`config.mk`:
```
export PLATFORM = ihp-sg13g2
export DESIGN_NAME = overlay_sequencer_flat
export DESIGN_NICKNAME = d
export VERILOG_FILES = /design/src/rtl/overlay_sequencer_pkg.sv /design/src/rtl/overlay_sequencer_if.sv /design/src/rtl/overlay_sequencer_frame_timer.sv /design/src/rtl/overlay_sequencer.sv /design/src/flat_wrapper.sv
export SDC_FILE = /design/constraint.sdc
export NUM_CORES = 1
export LEC_CHECK = 0
export ABC_AREA = 1
export BUFFER_PORTS_ARGS = -buffer_cell sg13g2_buf_4
export CAP_MARGIN = 20
export CORE_MARGIN = 20
export CORE_UTILIZATION = 60
export CTS_CLUSTER_DIAMETER = 60
export CTS_CLUSTER_SIZE = 7
export DETAILED_ROUTE_END_ITERATION = 12
export GPL_ROUTABILITY_DRIVEN = 0
export PLACE_DENSITY = 0.82
export SLEW_MARGIN = 20
export SYNTH_ARGS = -nofsm -noshare
export SYNTH_HDL_FRONTEND = slang
export SYNTH_SLANG_ARGS = --single-unit
```
`constraint.sdc`:
```
create_clock -name clk -period 1.6 [get_ports clk]
set_input_delay 0 -clock clk [delete_from_list [all_inputs] [get_ports clk]]
set_output_delay 0 -clock clk [all_outputs]
set_load 0.03 [all_outputs]
```
`src/rtl/overlay_sequencer_pkg.sv`:
```
// rtl/overlay_sequencer_pkg.sv - state encoding, default timing and helpers for the overlay sequencer
package overlay_sequencer_pkg;

    typedef enum logic [2:0] {
        ST_IDLE      = 3'd0,
        ST_SLIDE_IN  = 3'd1,
        ST_HOLD      = 3'd2,
        ST_BLINK     = 3'd3,
        ST_SLIDE_OUT = 3'd4,
        ST_GAP       = 3'd5
    } seq_state_e;

    localparam logic [5:0] DEF_TARGET_COL   = 6'd30;
    localparam logic [5:0] DEF_OFF_COL      = 6'd60;
    localparam logic [7:0] DEF_STEP_FRAMES  = 8'd2;
    localparam logic [7:0] DEF_HOLD_FRAMES  = 8'd120;
    localparam logic [7:0] DEF_BLINK_FRAMES = 8'd32;
    localparam logic [7:0] DEF_GAP_FRAMES   = 8'd30;
    localparam logic [1:0] DEF_NUM_MSGS     = 2'd3;

    // Message index advance, wrapping at num_msgs-1 back to 0.
    function automatic logic [1:0] msg_next(input logic [1:0] cur, input logic [1:0] num_msgs);
        if (cur >= num_msgs - 2'd1) begin
            return 2'd0;
        end
        return cur + 2'd1;
    endfunction

endpackage

```
`src/rtl/overlay_sequencer_if.sv`:
```
// rtl/overlay_sequencer_if.sv - frame/run inputs and overlay control outputs of the sequencer
interface overlay_sequencer_if;
    logic       frame_tick;
    logic       run;
    logic [5:0] org_x;
    logic       overlay_en;
    logic [1:0] msg_sel;
    logic       busy;

    modport master (
        input  frame_tick,
        input  run,
        output org_x,
        output overlay_en,
        output msg_sel,
        output busy
    );

    modport slave (
        output frame_tick,
        output run,
        input  org_x,
        input  overlay_en,
        input  msg_sel,
        input  busy
    );
endinterface

```
`src/rtl/overlay_sequencer_frame_timer.sv`:
```
// rtl/overlay_sequencer_frame_timer.sv - 8-bit frame counter with clear and terminal-count compare
module overlay_sequencer_frame_timer (
    input  logic       clk,
    input  logic       reset,
    input  logic       tick,
    input  logic       clr,
    input  logic [7:0] term,
    output logic [7:0] count,
    output logic       at_term
);
    logic [7:0] count_q;
    logic [7:0] count_d;

    always_comb begin
        count_d = count_q;
        if (clr) begin
            count_d = 8'd0;
        end else if (tick) begin
            count_d = count_q + 8'd1;
        end
    end

    always_ff @(posedge clk or posedge reset) begin
        if (reset) begin
            count_q <= 8'd0;
        end else begin
            count_q <= count_d;
        end
    end

    assign count   = count_q;
    assign at_term = (count_q == term);
endmodule

```
`src/rtl/overlay_sequencer.sv`:
```
// rtl/overlay_sequencer.sv - frame-paced slide-in / hold / blink / slide-out text overlay sequencer
module overlay_sequencer
    import overlay_sequencer_pkg::*;
#(
    parameter logic [5:0] TARGET_COL   = DEF_TARGET_COL,
    parameter logic [5:0] OFF_COL      = DEF_OFF_COL,
    parameter logic [7:0] STEP_FRAMES  = DEF_STEP_FRAMES,
    parameter logic [7:0] HOLD_FRAMES  = DEF_HOLD_FRAMES,
    parameter logic [7:0] BLINK_FRAMES = DEF_BLINK_FRAMES,
    parameter logic [7:0] GAP_FRAMES   = DEF_GAP_FRAMES,
    parameter logic [1:0] NUM_MSGS     = DEF_NUM_MSGS
) (
    input  logic                clk,
    input  logic                reset,
    overlay_sequencer_if.master bus
);
    seq_state_e state_q, state_d;
    logic [5:0] org_x_q, org_x_d;
    logic       overlay_en_q, overlay_en_d;
    logic [1:0] msg_sel_q, msg_sel_d;
    logic       busy_q, busy_d;

    logic       cnt_clr;
    logic [7:0] cnt_term;
    logic [7:0] cnt;
    logic       cnt_at_term;

    overlay_sequencer_frame_timer u_frame_timer (
        .clk     (clk),
        .reset   (reset),
        .tick    (bus.frame_tick),
        .clr     (cnt_clr),
        .term    (cnt_term),
        .count   (cnt),
        .at_term (cnt_at_term)
    );

    always_comb begin
        case (state_q)
            ST_SLIDE_IN, ST_SLIDE_OUT: cnt_term = STEP_FRAMES - 8'd1;
            ST_HOLD:                   cnt_term = HOLD_FRAMES - 8'd1;
            ST_BLINK:                  cnt_term = BLINK_FRAMES - 8'd1;
            ST_GAP:                    cnt_term = GAP_FRAMES - 8'd1;
            default:                   cnt_term = 8'd0;
        endcase
    end

    // Everything advances only on frame_tick so the outputs stay constant across a frame.
    always_comb begin
        state_d      = state_q;
        org_x_d      = org_x_q;
        overlay_en_d = overlay_en_q;
        msg_sel_d    = msg_sel_q;
        cnt_clr      = 1'b0;

        if (bus.frame_tick) begin
            if (state_q == ST_IDLE) begin
                cnt_clr = 1'b1;
                if (bus.run) begin
                    state_d      = ST_SLIDE_IN;
                    overlay_en_d = 1'b1;
                end
            end else if (!bus.run) begin
                state_d      = ST_IDLE;
                org_x_d      = OFF_COL;
                overlay_en_d = 1'b0;
                cnt_clr      = 1'b1;
            end else begin
                case (state_q)
                    ST_SLIDE_IN: begin
                        if (cnt_at_term) begin
                            cnt_clr = 1'b1;
                            if (org_x_q > TARGET_COL) begin
                                org_x_d = org_x_q - 6'd1;
                            end
                            if (org_x_q <= TARGET_COL + 6'd1) begin
                                state_d = ST_HOLD;
                            end
                        end
                    end
                    ST_HOLD: begin
                        if (cnt_at_term) begin
                            cnt_clr      = 1'b1;
                            state_d      = ST_BLINK;
                            overlay_en_d = 1'b1;
                        end
                    end
                    ST_BLINK: begin
                        if (cnt_at_term) begin
                            cnt_clr      = 1'b1;
                            state_d      = ST_SLIDE_OUT;
                            overlay_en_d = 1'b1;
                        end else begin
                            // Registered output must reflect the counter value of the coming frame.
                            overlay_en_d = ((cnt + 8'd1) & 8'd4) == 8'd0;
                        end
                    end
                    ST_SLIDE_OUT: begin
                        if (cnt_at_term) begin
                            cnt_clr = 1'b1;
                            if (org_x_q < OFF_COL) begin
                                org_x_d = org_x_q + 6'd1;
                            end
                            if (org_x_q + 6'd1 >= OFF_COL) begin
                                state_d      = ST_GAP;
                                overlay_en_d = 1'b0;
                            end
                        end
                    end
                    ST_GAP: begin
                        if (cnt_at_term) begin
                            cnt_clr      = 1'b1;
                            state_d      = ST_SLIDE_IN;
                            overlay_en_d = 1'b1;
                            msg_sel_d    = msg_next(msg_sel_q, NUM_MSGS);
                        end
                    end
                    default: begin
                        state_d      = ST_IDLE;
                        org_x_d      = OFF_COL;
                        overlay_en_d = 1'b0;
                        cnt_clr      = 1'b1;
                    end
                endcase
            end
        end

        busy_d = (state_d != ST_IDLE);
    end

    always_ff @(posedge clk or posedge reset) begin
        if (reset) begin
            state_q      <= ST_IDLE;
            org_x_q      <= OFF_COL;
            overlay_en_q <= 1'b0;
            msg_sel_q    <= 2'd0;
            busy_q       <= 1'b0;
        end else begin
            state_q      <= state_d;
            org_x_q      <= org_x_d;
            overlay_en_q <= overlay_en_d;
            msg_sel_q    <= msg_sel_d;
            busy_q       <= busy_d;
        end
    end

    assign bus.org_x      = org_x_q;
    assign bus.overlay_en = overlay_en_q;
    assign bus.msg_sel    = msg_sel_q;
    assign bus.busy       = busy_q;
endmodule

```
`src/flat_wrapper.sv`:
```
// flat-port wrapper written by rule: the top's interface ports become plain ports
module overlay_sequencer_flat import overlay_sequencer_pkg::*;
#(
    parameter logic [5:0] TARGET_COL   = DEF_TARGET_COL,
    parameter logic [5:0] OFF_COL      = DEF_OFF_COL,
    parameter logic [7:0] STEP_FRAMES  = DEF_STEP_FRAMES,
    parameter logic [7:0] HOLD_FRAMES  = DEF_HOLD_FRAMES,
    parameter logic [7:0] BLINK_FRAMES = DEF_BLINK_FRAMES,
    parameter logic [7:0] GAP_FRAMES   = DEF_GAP_FRAMES,
    parameter logic [1:0] NUM_MSGS     = DEF_NUM_MSGS
)
  (clk, reset, bus_frame_tick, bus_run, bus_org_x, bus_overlay_en, bus_msg_sel, bus_busy);
  overlay_sequencer_if bus_i ();
  input  logic clk;
  input  logic reset;
  input wire logic [$bits(bus_i.frame_tick)-1:0] bus_frame_tick;
  input wire logic [$bits(bus_i.run)-1:0] bus_run;
  output wire logic [$bits(bus_i.org_x)-1:0] bus_org_x;
  output wire logic [$bits(bus_i.overlay_en)-1:0] bus_overlay_en;
  output wire logic [$bits(bus_i.msg_sel)-1:0] bus_msg_sel;
  output wire logic [$bits(bus_i.busy)-1:0] bus_busy;
  assign bus_i.frame_tick = bus_frame_tick;
  assign bus_i.run = bus_run;
  assign bus_org_x = bus_i.org_x;
  assign bus_overlay_en = bus_i.overlay_en;
  assign bus_msg_sel = bus_i.msg_sel;
  assign bus_busy = bus_i.busy;
  overlay_sequencer #(.TARGET_COL(TARGET_COL), .OFF_COL(OFF_COL), .STEP_FRAMES(STEP_FRAMES), .HOLD_FRAMES(HOLD_FRAMES), .BLINK_FRAMES(BLINK_FRAMES), .GAP_FRAMES(GAP_FRAMES), .NUM_MSGS(NUM_MSGS)) u_core (.clk(clk), .reset(reset), .bus(bus_i));
endmodule
```
* Word-level counts from Yosys, hierarchy flattened
Cells that the tools add are included.
** Cells by class
- Multiply operators :: 0
- Bitwise operators :: 1
- Mux-type cells :: 42
- Divide/modulo/power cells :: 0
- Shift operators :: 0
- Add/subtract/negate cells :: 4
- Reductions and logical operators :: 11
- $lt $le $gt $ge :: 5
- Equal/unequal tests :: 16
** Operator list (count)
- $mux W3 :: 11
- $mux W6 :: 5
- $pmux W7 S4 :: 1
- $mux W1 :: 18
- $pmux W6 S3 :: 1
- $mux W8 :: 2
- $ne A3 B2 Y1 const B :: 5
- $pmux W3 S5 :: 1
- $ne A4 B2 Y1 const B :: 3
- $add A8 B1 Y8 const B :: 1
- $eq A8 B8 Y1 :: 1
- $logic_not A8 Y1 :: 1
- $reduce_and A7 Y1 :: 1
- $add A6 B1 Y6 const B :: 1
- $eq A3 B2 Y1 const B :: 2
- $eq A3 B3 Y1 const B :: 2
- $ge A6 B6 Y1 const B :: 1
- $gt A6 B5 Y1 const B :: 1
- $le A6 B5 Y1 const B :: 1
- $lt A6 B6 Y1 const B :: 1
- $reduce_and A6 Y1 :: 1
- $sub A6 B1 Y6 const B :: 1
- $reduce_and A5 Y1 :: 1
- $reduce_or A5 Y1 :: 1
- other kinds (12) :: 15
** Word-level totals
- Memories :: 0
- Register bits after elaboration :: 21
- Bits in latches :: 0
- Output and inout port bits :: 10
- Input port bits :: 4
- Memory bits (read-only) :: 0
- Bits in writable memories :: 0

* Longest topological paths before layout
Gate-level depths: netlist (run 1).
- Depth in word-level cells :: 10
- Depth in mapped cells :: 16
- Depth with buffers taken out :: 14

* Modules after synthesis
Synthesis (run 1) repeated with hierarchy kept, for this count alone.
** Unflattened totals
- Cell total of the unflattened synthesis :: 233
- Area, all modules :: 2812.3 µm²
** Modules (own cells, without submodules)
- overlay_sequencer :: area each 1952.3 µm², cells an instance 177, times used 1, seq. area each 636.9 µm²
- overlay_sequencer_frame_timer :: area each 860.0 µm², cells an instance 56, times used 1, seq. area each 391.9 µm²

* Least setup slack after synthesis (run 1)
No wires, ideal clock.
- Path type :: flip-flop to flip-flop
- Start point :: reg u_core.state_q[0]
- End point :: reg u_core.org_x_q[4] (netlist: u_core.bus.org_x[4])
- Arrival time :: 1.164 ns
- Path buffers :: 2
- Path slack :: 0.308 ns
- Stages on the path, launching flop included :: 11
- Period minus slack after synthesis :: 1.292 ns
- Cell sequence :: dfrbpq_1 -> nand3_1 -> nand3_1 -> nand2_1 -> nor2_1 -> nand3_1 -> buf_4 -> o21ai_1 -> nand2_2 -> buf_4 -> o21ai_1
** On the way
- Longest elaborated chain between the ends :: 6
** Ends and longest elaborated chain
- from (decl) :: line overlay_sequencer.sv:17 : seq_state_e state_q, state_d;
- from (signal assigned) :: line overlay_sequencer.sv:139 : state_q <= state_d;
- $eq A3 B1 Y1 or $eq A3 B3 Y1 (tied branches) :: line overlay_sequencer.sv:39, overlay_sequencer.sv:69
- $reduce_or A2 Y1 :: line overlay_sequencer.sv:39 : case (state_q)
- $pmux W7 S4 :: line overlay_sequencer.sv:39
- $eq A8 B8 Y1 :: line overlay_sequencer_frame_timer.sv:32 : assign at_term = (count_q == term);
- $ne A3 B2 Y1 (no line)
- $reduce_and A7 Y1 (no line)
- to (signal assigned) :: line overlay_sequencer.sv:140 : org_x_q <= org_x_d;
- to (decl) :: line overlay_sequencer.sv:18 : logic [5:0] org_x_q, org_x_d;
Parallel ways exist; a longest one is shown, timed or not.
A chain may end at the register's enable or synchronous reset.

* Worst setup path after layout (run 1)
- Start point :: reg u_core.state_q[2]
- End point :: reg u_core.org_x_q[5] (netlist: u_core.bus.org_x[5])
Same word-level chain as after synthesis.

==> results of run 1 <==
[synthesized netlist by cell type (all sizes together)]
cell    number  area share (%)
nand2       61              17
a22oi        1            0.40
dfrbpq      21              38
and2         1            0.34
nand3       14             4.7
xnor2        5             2.7
nor3         8             2.7
inv         31             6.9
nor2b        6             2.0
o21ai       14             4.7
buf          2             1.1
a21o         2            0.94
a21oi       14             5.1
nor2        34             9.3
a221oi       1            0.54
or3          1            0.47
nand2b       5             1.9
nand4        3             1.2
[flip-flops by register name, indices dropped and copies added, names as in the netlist]
register / count
u_core.u_frame_timer.count: 8
u_core.bus.org_x: 6
u_core.state_q: 3
u_core.bus.msg_sel: 2
u_core.bus.busy: 1
u_core.bus.overlay_en: 1
[path summary, 6_finish.rpt]
| path | from | slack [ns] | depth (start not counted) | endpoint |
|---|---|---|---|---|
| max | u_core.state_q[2]$_DFF_PP0_ | 0.10 | 15 | u_core.bus.org_x[5]$_DFFE_PP1P_ |
| min | bus_run | 0.04 | 4 | u_core.bus.org_x[1]$_DFFE_PP0P_ |
| max reg2reg | u_core.state_q[2]$_DFF_PP0_ | 0.10 | 15 | u_core.bus.org_x[5]$_DFFE_PP1P_ |
| min reg2reg | u_core.bus.overlay_en$_DFFE_PP0P_ | 0.31 | 2 | u_core.bus.overlay_en$_DFFE_PP0P_ |
| max in group asynchronous | reset | 1.21 | 3 | u_core.bus.org_x[5]$_DFFE_PP1P_ |
| min in group asynchronous | reset | 0.07 | 2 | u_core.state_q[1]$_DFF_PP0_ |
[worst reg2reg max path: cells and delay by family, from the launching register on]
family                 cells  stage delay, ns
DFF                        1            0.23
AOI/OAI and AO/OA          2            0.15
buffers and inverters      4            0.30
and+or+nand+nor            9            0.70
[metrics by stage]
step | std cells | power (mW) | setup TNS, ns
floorplan | 224 | 1.16 | 0
global placement | 243 | 1.29 | 0
detailed placement | 243 | 1.30 | 0
CTS | 255 | 1.50 | 0
global route | 268 | 1.61 | -0.133
finish | 268 | 1.54 | 0
[what timing repair did]
action	4_1_cts	5_1_grt
hold buffers	1	0
resized for setup	0	14
endpoints found under the setup margin	8	18
endpoints found under the hold margin	1	0
pin swaps	2	10
setup buffers	3	13
[per-layer routing]
layer,up-vias,wire [um]
Metal5,-,0
Metal1,818,-
Metal2,699,2690
Metal4,0,587
Metal3,101,2030
[cell families (layout without fill, tap and decap cells)]
logic type,count (synthesis),after routing
AND/OR/NAND/NOR,133,133
buffers and inverters,33,77
AO/OA/AOI/OAI,32,32
flip-flops,21,21
XOR/XNOR,5,5
[area by class of cell]
| class | count | area (sq um) |
|---|---|---|
| flip-flops and latches | 21 | 1030 |
| repair buffers | 38 | 417 |
| fillers | 206 | 1110 |
| multi-input cells | 170 | 1480 |
| clock inverters | 3 | 16.3 |
| clock buffers | 5 | 45.4 |
| inverters | 31 | 185 |
[power by group]
group / total [mW] / switching [mW] / internal, mW
registers: 0.848 / 0.0510 / 0.797
logic: 0.495 / 0.293 / 0.201
clock network: 0.195 / 0.126 / 0.0684
total: 1.54 / 0.470 / 1.07
==> flow_summary.toml, run 1 <==
[setup_path]
path_buf_inv = 4
worstPathArrival_ns = 1.56
critPathKind = "reg2reg"
start_kind = "flop"
path_cells = "inv_4 -> nand2_2 -> nor2_2 -> nand2b_2 -> nand2_2 -> nand2_2 -> nor2_2 -> nand3_1 -> buf_2 -> inv_4 -> nand2_2 -> a21oi_2 -> nand2_2 -> buf_8 -> o21ai_1"
end_kind = "flop"
critPathMaxStageDelay_ns = 0.23
cpMostUsedCell = "nand2_2"
crit_family = "simple AND/OR/NAND/NOR gates"
critPathSlowestCell = "dfrbpq_2"
worstPathRequired_ns = 1.67
crit_fanout = 6

[place]
hpwl_um = 3920
place_area_sq_mm = 0.00292
numPortBuffers = 13
dp_slack_ns = 0.0162

[logic_synthesis]
ys_seq_area_share_pct = 38.1
syn-num-nets = 228
avgSynthCellArea_sq_um = 12.1
yosys_warnings = 1
ys_types = 23
synth_compound_area_share_pct = 11.7
synth_xor_area_share_pct = 2.69
synthMuxAreaShare_pct = 0
synthCells = 224
ys_ff_latch = 21
syn_area_sq_mm = 0.00270
synth_comb_area_leader = "simple AND/OR/NAND/NOR gates"
yosys.area_share.simple_pct = 39.6

[die]
core_area_sq_mm = 0.00429
dieArea_sq_mm = 0.0115
tap_cells = 0
io_pins = 14
fp-row-count = 17
initial_core_util_pct = 63.0
die_w_um = 107
die_h_um = 107

[finish]
final_common_cell = "nand2_1"
fin_nets = 271
antenna_cells = 0
fin_util_pct = 74.1
mostFrequentLayoutCells = "nand2_1 (53), inv_1 (31), nor2_1 (31), buf_1 (19), dfrbpq_1 (18)"
area_growth_syn_to_layout_pct = 17.5
design_area_sq_mm = 0.00318
drive_above_1_share_pct = 16.0

[timing]
setup_ws_ns = 0.103
setup_viol_count_final = 0
tightestPinTransition_ns = 0.282
relSlewSlack_pct = 88.7
drv_slew = 0
rsz0062_at_grt = "true"
finClkSkew_ns = 0.0165
fin_crit_sh_pct = 93.6
whs_ns = 0.0418
hold_viol = 0
fmax_ghz = 0.668
drv_fanout = 0
fin_crit_ns = 1.50

[clock_tree]
clock-sinks = 21
cts_buffer_depth = 2
cts_inserted_buffers = 5
path_clk_slew_ns = 0.08
htreeDepth = 2
clockRootBuffer = "buf_2"
cts_tree = "built"
clk_latency_ns = 0.21

[drt]
drtAntennaViolNets = 0
drt_wl_total_um = 5310
first_pass_iters = 4
drt-initial-drc-count = 119
drc = 0
num_vias = 1618
routedWlPerCell_um = 19.8
vias_per_cell = 6.04

[global_routing]
grt_pass1_vias = 1461
grt-ovfl-total = 0
grt_max_degree = 9
grt_pass1_wl_um = 8370
gr-usage-metal3_pct = 9.60
grtUsageTotal_pct = 6.61
top_usage_layer = "Metal2"
metal4_usage_pct = 0
grt_util_metal2_pct = 17.9
antenna_found_initial = 0

[hold_path]
hold_path_class = "in2reg"

[power_and_ir_drop]
p_per_area_mw_per_mm2 = 484
peakVddDrop_uv = 6040
p_leak_nw = 85.0

[run]
cap_violations = 0

[run_status]
status = "completed"
Note: power is estimated with default switching activity, not from simulation.
==> run 2, diff against run 1 <==
Settings changed: CORE_UTILIZATION 60 to 55, PLACE_DENSITY 0.82 to 0.76.
==> run 2 against run 1 <==
Sequential share of layout area grew 1.0 points; maximum frequency shrank 0.28%; hold slack gained 0.034 ns; clock skew shrank 0.012 ns; global-route usage shrank 0.54 points; utilization shrank 5.3 points; power grew 1.4%; worst setup slack lost 0.0042 ns; largest cell class unchanged.
==> flow_summary.toml, run 2 (synthesized netlist as in run 1, its figures left out) <==
[finish]
mostFrequentLayoutCells = "nand2_1 (56), nor2_1 (33), inv_1 (31), buf_4 (18), dfrbpq_1 (18)"
design_area_sq_mm = 0.00308
final_common_cell = "nand2_1"
area_growth_syn_to_layout_pct = 13.9
antenna_cells = 0
drive_above_1_share_pct = 13.6
largest_reg_flops = 8
fin_nets = 261

[place]
numPortBuffers = 13
dp_slack_ns = 0.0225
place_area_sq_mm = 0.00293
hpwl_um = 3960

[global_routing]
grt_max_degree = 9
grt_pass1_wl_um = 8430
antenna_found_initial = 0
grt-ovfl-total = 0
grt_pass1_vias = 1483
grtUsageTotal_pct = 6.08

[setup_path]
r2r-start = "u_core.state_q[1]$_DFF_PP0_"
worstPathArrival_ns = 1.56
r2r_cells = 14
critPathKind = "reg2reg"
crit_end = "u_core.bus.org_x[0]$_DFFE_PP0P_"
startpoint = "u_core.state_q[1]$_DFF_PP0_"
ff2ff_setup_slack_ns = 0.1
crit_fanout = 8
end_kind = "flop"
start_kind = "flop"
r2r-end = "u_core.bus.org_x[0]$_DFFE_PP0P_"
worstPathRequired_ns = 1.66

[die]
initial_core_util_pct = 60.4
core_area_sq_mm = 0.00447
die_w_um = 110
tap_cells = 0
die_h_um = 110
io_pins = 14
fp-row-count = 17
dieArea_sq_mm = 0.0121

[clock_tree]
clk_latency_ns = 0.19
cts_inserted_buffers = 5
cts_buffer_depth = 2
path_clk_slew_ns = 0.04
cts_tree = "built"
clockRootBuffer = "buf_4"
htreeDepth = 2
clock-sinks = 21

[drt]
drt-initial-drc-count = 89
num_vias = 1515
drtAntennaViolNets = 0
routedWlPerCell_um = 19.6
vias_per_cell = 5.87
drt_wl_total_um = 5070
drc = 0
first_pass_iters = 4

[timing]
relSlewSlack_pct = 90.9
setup_viol_count_final = 0
fin_crit_sh_pct = 93.8
drv_slew = 0
hold_viol = 0
fin_crit_ns = 1.50
setup_ws_ns = 0.0987
tightestPinTransition_ns = 0.229
fmax_ghz = 0.666
finClkSkew_ns = 0.00418
drv_fanout = 0

[hold_path]
hold_path_class = "in2reg"
hp-start = "bus_run"

[run_status]
status = "completed"

[power_and_ir_drop]
p_leak_nw = 98.2
p_per_area_mw_per_mm2 = 507
peakVddDrop_uv = 7030

[run]
cap_violations = 0
==> run 2: changes by cell type in the layout (fill, tap and decap cells not counted) <==
cell	previous run	this run
buf_1	19	12
buf_2	8	2
buf_4	13	18
buf_8	2	0
nand2_1	53	56
nand2_2	8	5
nor2_1	31	33
nor2_2	3	1
==> run 2: worst min-delay path by stage <==
stage	end	slack, ns	depth (start not counted)
2_1_floorplan	u_core.u_frame_timer.count[0]$_DFFE_PP0P_	0.08	1
3_3_place_gp	u_core.u_frame_timer.count[0]$_DFFE_PP0P_	0.19	2
3_5_place_dp	u_core.u_frame_timer.count[0]$_DFFE_PP0P_	0.18	2
4_1_cts	u_core.bus.org_x[1]$_DFFE_PP0P_	0.07	4
5_1_grt	u_core.bus.org_x[1]$_DFFE_PP0P_	0.09	4
6_report	u_core.bus.org_x[1]$_DFFE_PP0P_	0.08	4
==> run 2: repair_timing <==
item,4_1_cts,5_1_grt
setup endpoints to repair,0,19
hold buffers,1,0
setup buffers,0,5
gates resized for setup,0,4
endpoints found under the hold margin,1,0
==> run 2: layer usage <==
layer   GRT usage [%]  wire [um]  vias up
Metal5              0          0        -
Metal4              0        185        0
Metal3           9.78       2340       36
Metal2           15.2       2550      683
Metal1              -          -      796
==> run 2: power breakdown <==
group          internal (mW)  switching [mW]
registers              0.803          0.0497
clock network          0.121           0.122
logic                  0.178           0.286
total                   1.10           0.457
==> run 2: cell type report <==
cell class,instances,area [sq um]
sequential,21,1030
timing repair buffer,28,310
clock inverter,3,16.3
inverter,31,185
multi-input combinational,170,1460
clock buffer,5,72.6
fill,247,1400
==> run 2: metrics by stage <==
| step | util [%] | instances | hold WS [ns] | setup TNS, ns | total power, mW |
|---|---|---|---|---|---|
| CTS | 67.8 | 253 | 0.0699 | 0 | 1.55 |
| global placement | 65.5 | 244 | 0.194 | 0 | 1.29 |
| floorplan | - | 224 | 0.0814 | 0 | 1.16 |
| global route | 68.8 | 258 | 0.0874 | -0.0935 | 1.64 |
| detailed placement | 65.5 | 244 | 0.183 | 0 | 1.30 |
| finish | 68.8 | 258 | 0.0762 | 0 | 1.56 |
==> run 2: worst max-delay path: stages, from the launching register on <==
cell,delay [ns]
dfrbpq_2,0.23
inv_4,0.04
nand3_1,0.10
nand2_1,0.12
nor2_1,0.07
nand2_1,0.07
nand2_2,0.05
nand3_1,0.13
buf_2,0.12
inv_4,0.04
nand2_2,0.04
a21oi_2,0.08
nand2_2,0.06
buf_2,0.12
o21ai_1,0.11
==> run 3, diff against run 2 <==
Settings changed: GPL_TIMING_DRIVEN from default to 0.
==> run 3 against run 2 <==
Register-to-register slack improved by 0.03 ns; combinational power rose by 3%; clock skew fell by 0.00085 ns; cell count rose by 3.9%; hold slack improved by 0.015 ns; power rose by 0.97%; critical endpoint is now u_core.bus.org_x[3]$_DFFE_PP1P_; largest power group unchanged.
==> flow_summary.toml, run 3 (synthesized netlist as in run 1, its figures left out) <==
[power_and_ir_drop]
peakVddDrop_uv = 4330
p_per_area_mw_per_mm2 = 493
p_leak_nw = 96.1

[finish]
antenna_cells = 0
regArea_sq_mm = 0.00103
final_common_cell = "nand2_1"
drive_above_1_share_pct = 16.0
fillCellCount = 226
multi_input_area_sq_mm = 0.00148
area_growth_syn_to_layout_pct = 18.1
largest_reg_flops = 8
fin_util_pct = 71.4
fin_cells = 268
mostFrequentLayoutCells = "nand2_1 (52), inv_1 (31), nor2_1 (31), buf_4 (21), buf_1 (20)"
fin_nets = 271

[global_routing]
grt_max_degree = 9
grt-ovfl-total = 0
antenna_found_initial = 0
top_usage_layer = "Metal2"
grt_pass1_wl_um = 8360
gr-usage-metal3_pct = 8.86
grt_pass1_vias = 1456
grtUsageTotal_pct = 5.98
metal4_usage_pct = 0.550
grt_util_metal2_pct = 15.4

[timing]
finClkSkew_ns = 0.00332
fin_crit_sh_pct = 91.7
drv_fanout = 0
fmax_ghz = 0.681
tightestPinTransition_ns = 0.265
hold_viol = 0
rsz0062_at_grt = "false"
setup_ws_ns = 0.132
fin_crit_ns = 1.47
drv_slew = 0
setup_viol_count_final = 0
relSlewSlack_pct = 89.4

[setup_path]
critPathKind = "reg2reg"
path_cells = "inv_4 -> nand3_1 -> buf_4 -> nand2_2 -> nand2b_1 -> nand2_1 -> nor2_1 -> nand3_1 -> buf_4 -> inv_4 -> nand2_2 -> a21oi_2 -> nand2_2 -> buf_1 -> buf_1 -> o21ai_1"
worstPathArrival_ns = 1.53
cpMostUsedCell = "nand2_2"
end_kind = "flop"
critPathMaxStageDelay_ns = 0.23
start_kind = "flop"
crit_fanout = 7
critPathSlowestCell = "dfrbpq_2"
r2r_cells = 16
worstPathRequired_ns = 1.66

[die]
fp-row-count = 17
die_h_um = 110
tap_cells = 0
initial_core_util_pct = 60.4
io_pins = 14
dieArea_sq_mm = 0.0121
core_area_sq_mm = 0.00447
die_w_um = 110

[drt]
routedWlPerCell_um = 19.1
vias_per_cell = 5.72
first_pass_iters = 4
drtAntennaViolNets = 0
num_vias = 1534
drc = 0
drt_wl_total_um = 5130
drt-initial-drc-count = 117

[place]
dp_slack_ns = -0.0517
hpwl_um = 3950
placed_cells = 242
numPortBuffers = 13

[clock_tree]
clock-sinks = 21
clk_latency_ns = 0.19
clockRootBuffer = "buf_4"
htreeDepth = 2
cts_tree = "built"
cts_inserted_buffers = 5
path_clk_slew_ns = 0.04
cts_buffer_depth = 2

[hold_path]
hold_path_class = "in2reg"
hold_depth = 4

[run_status]
status = "completed"

[run]
cap_violations = 0
[run 3: cell types whose count changed in the layout (fill, tap and decap cells not counted), sizes merged]
cell / change
buf: +10
[run 3: area by class of cell]
class	instances	share of cell area, %
plain buffers	1	0.455
clock buffers	5	2.27
clock inverters	3	0.512
inverters	31	5.80
multi-input cells	170	46.4
flip-flops and latches	21	32.4
repair buffers	37	12.2
[run 3: through the flow]
| step | instance area (sq um) | hold slack [ns] | power, mW | TNS (ns) |
|---|---|---|---|---|
| final | 3190 | 0.0913 | 1.57 | 0 |
| after global routing | 3190 | 0.115 | 1.65 | 0 |
| after CTS | 3100 | 0.0806 | 1.55 | 0 |
| after detailed placement | 2930 | 0.183 | 1.31 | -0.170 |
| after global placement | 2890 | 0.187 | 1.29 | 0 |
| after floorplan | 2700 | 0.0814 | 1.16 | 0 |
[run 3: worst max-delay path, delay by kind of cell (launching register included)]
family / cells / cell delay [ns]
compound gates: 2 / 0.17
simple gates: 8 / 0.50
flops: 1 / 0.23
buf+inv: 6 / 0.46
[run 3: what timing repair did]
action                                  4_1_cts  5_1_grt
pin swaps                                     4        5
hold buffers                                  1        0
endpoints found under the setup margin        4        4
hold endpoints to repair                      1        0
resized for setup                             3        9
setup buffers                                 7       11
[run 3: path summary, 6_finish.rpt]
check,from,endpoint,slack [ns]
max reg2reg,u_core.state_q[1]$_DFF_PP0_,u_core.bus.org_x[3]$_DFFE_PP1P_,0.13
max,u_core.state_q[1]$_DFF_PP0_,u_core.bus.org_x[3]$_DFFE_PP1P_,0.13
max in group asynchronous,reset,u_core.u_frame_timer.count[3]$_DFFE_PP0P_,1.16
min reg2reg,u_core.bus.overlay_en$_DFFE_PP0P_,u_core.bus.overlay_en$_DFFE_PP0P_,0.30
min,bus_run,u_core.bus.org_x[1]$_DFFE_PP0P_,0.09
min in group asynchronous,reset,u_core.state_q[2]$_DFF_PP0_,0.16
[run 3: where the power goes]
| group | switching, mW | total (mW) | internal, mW |
|---|---|---|---|
| registers | 0.0530 | 0.856 | 0.803 |
| clock network | 0.120 | 0.241 | 0.121 |
| logic | 0.284 | 0.478 | 0.193 |
[run 3: metal layers]
metal | wire length [um] | up-vias
Metal1 | - | 814
Metal2 | 2700 | 657
Metal3 | 2090 | 63
Metal4 | 340 | 0
Metal5 | 0 | -
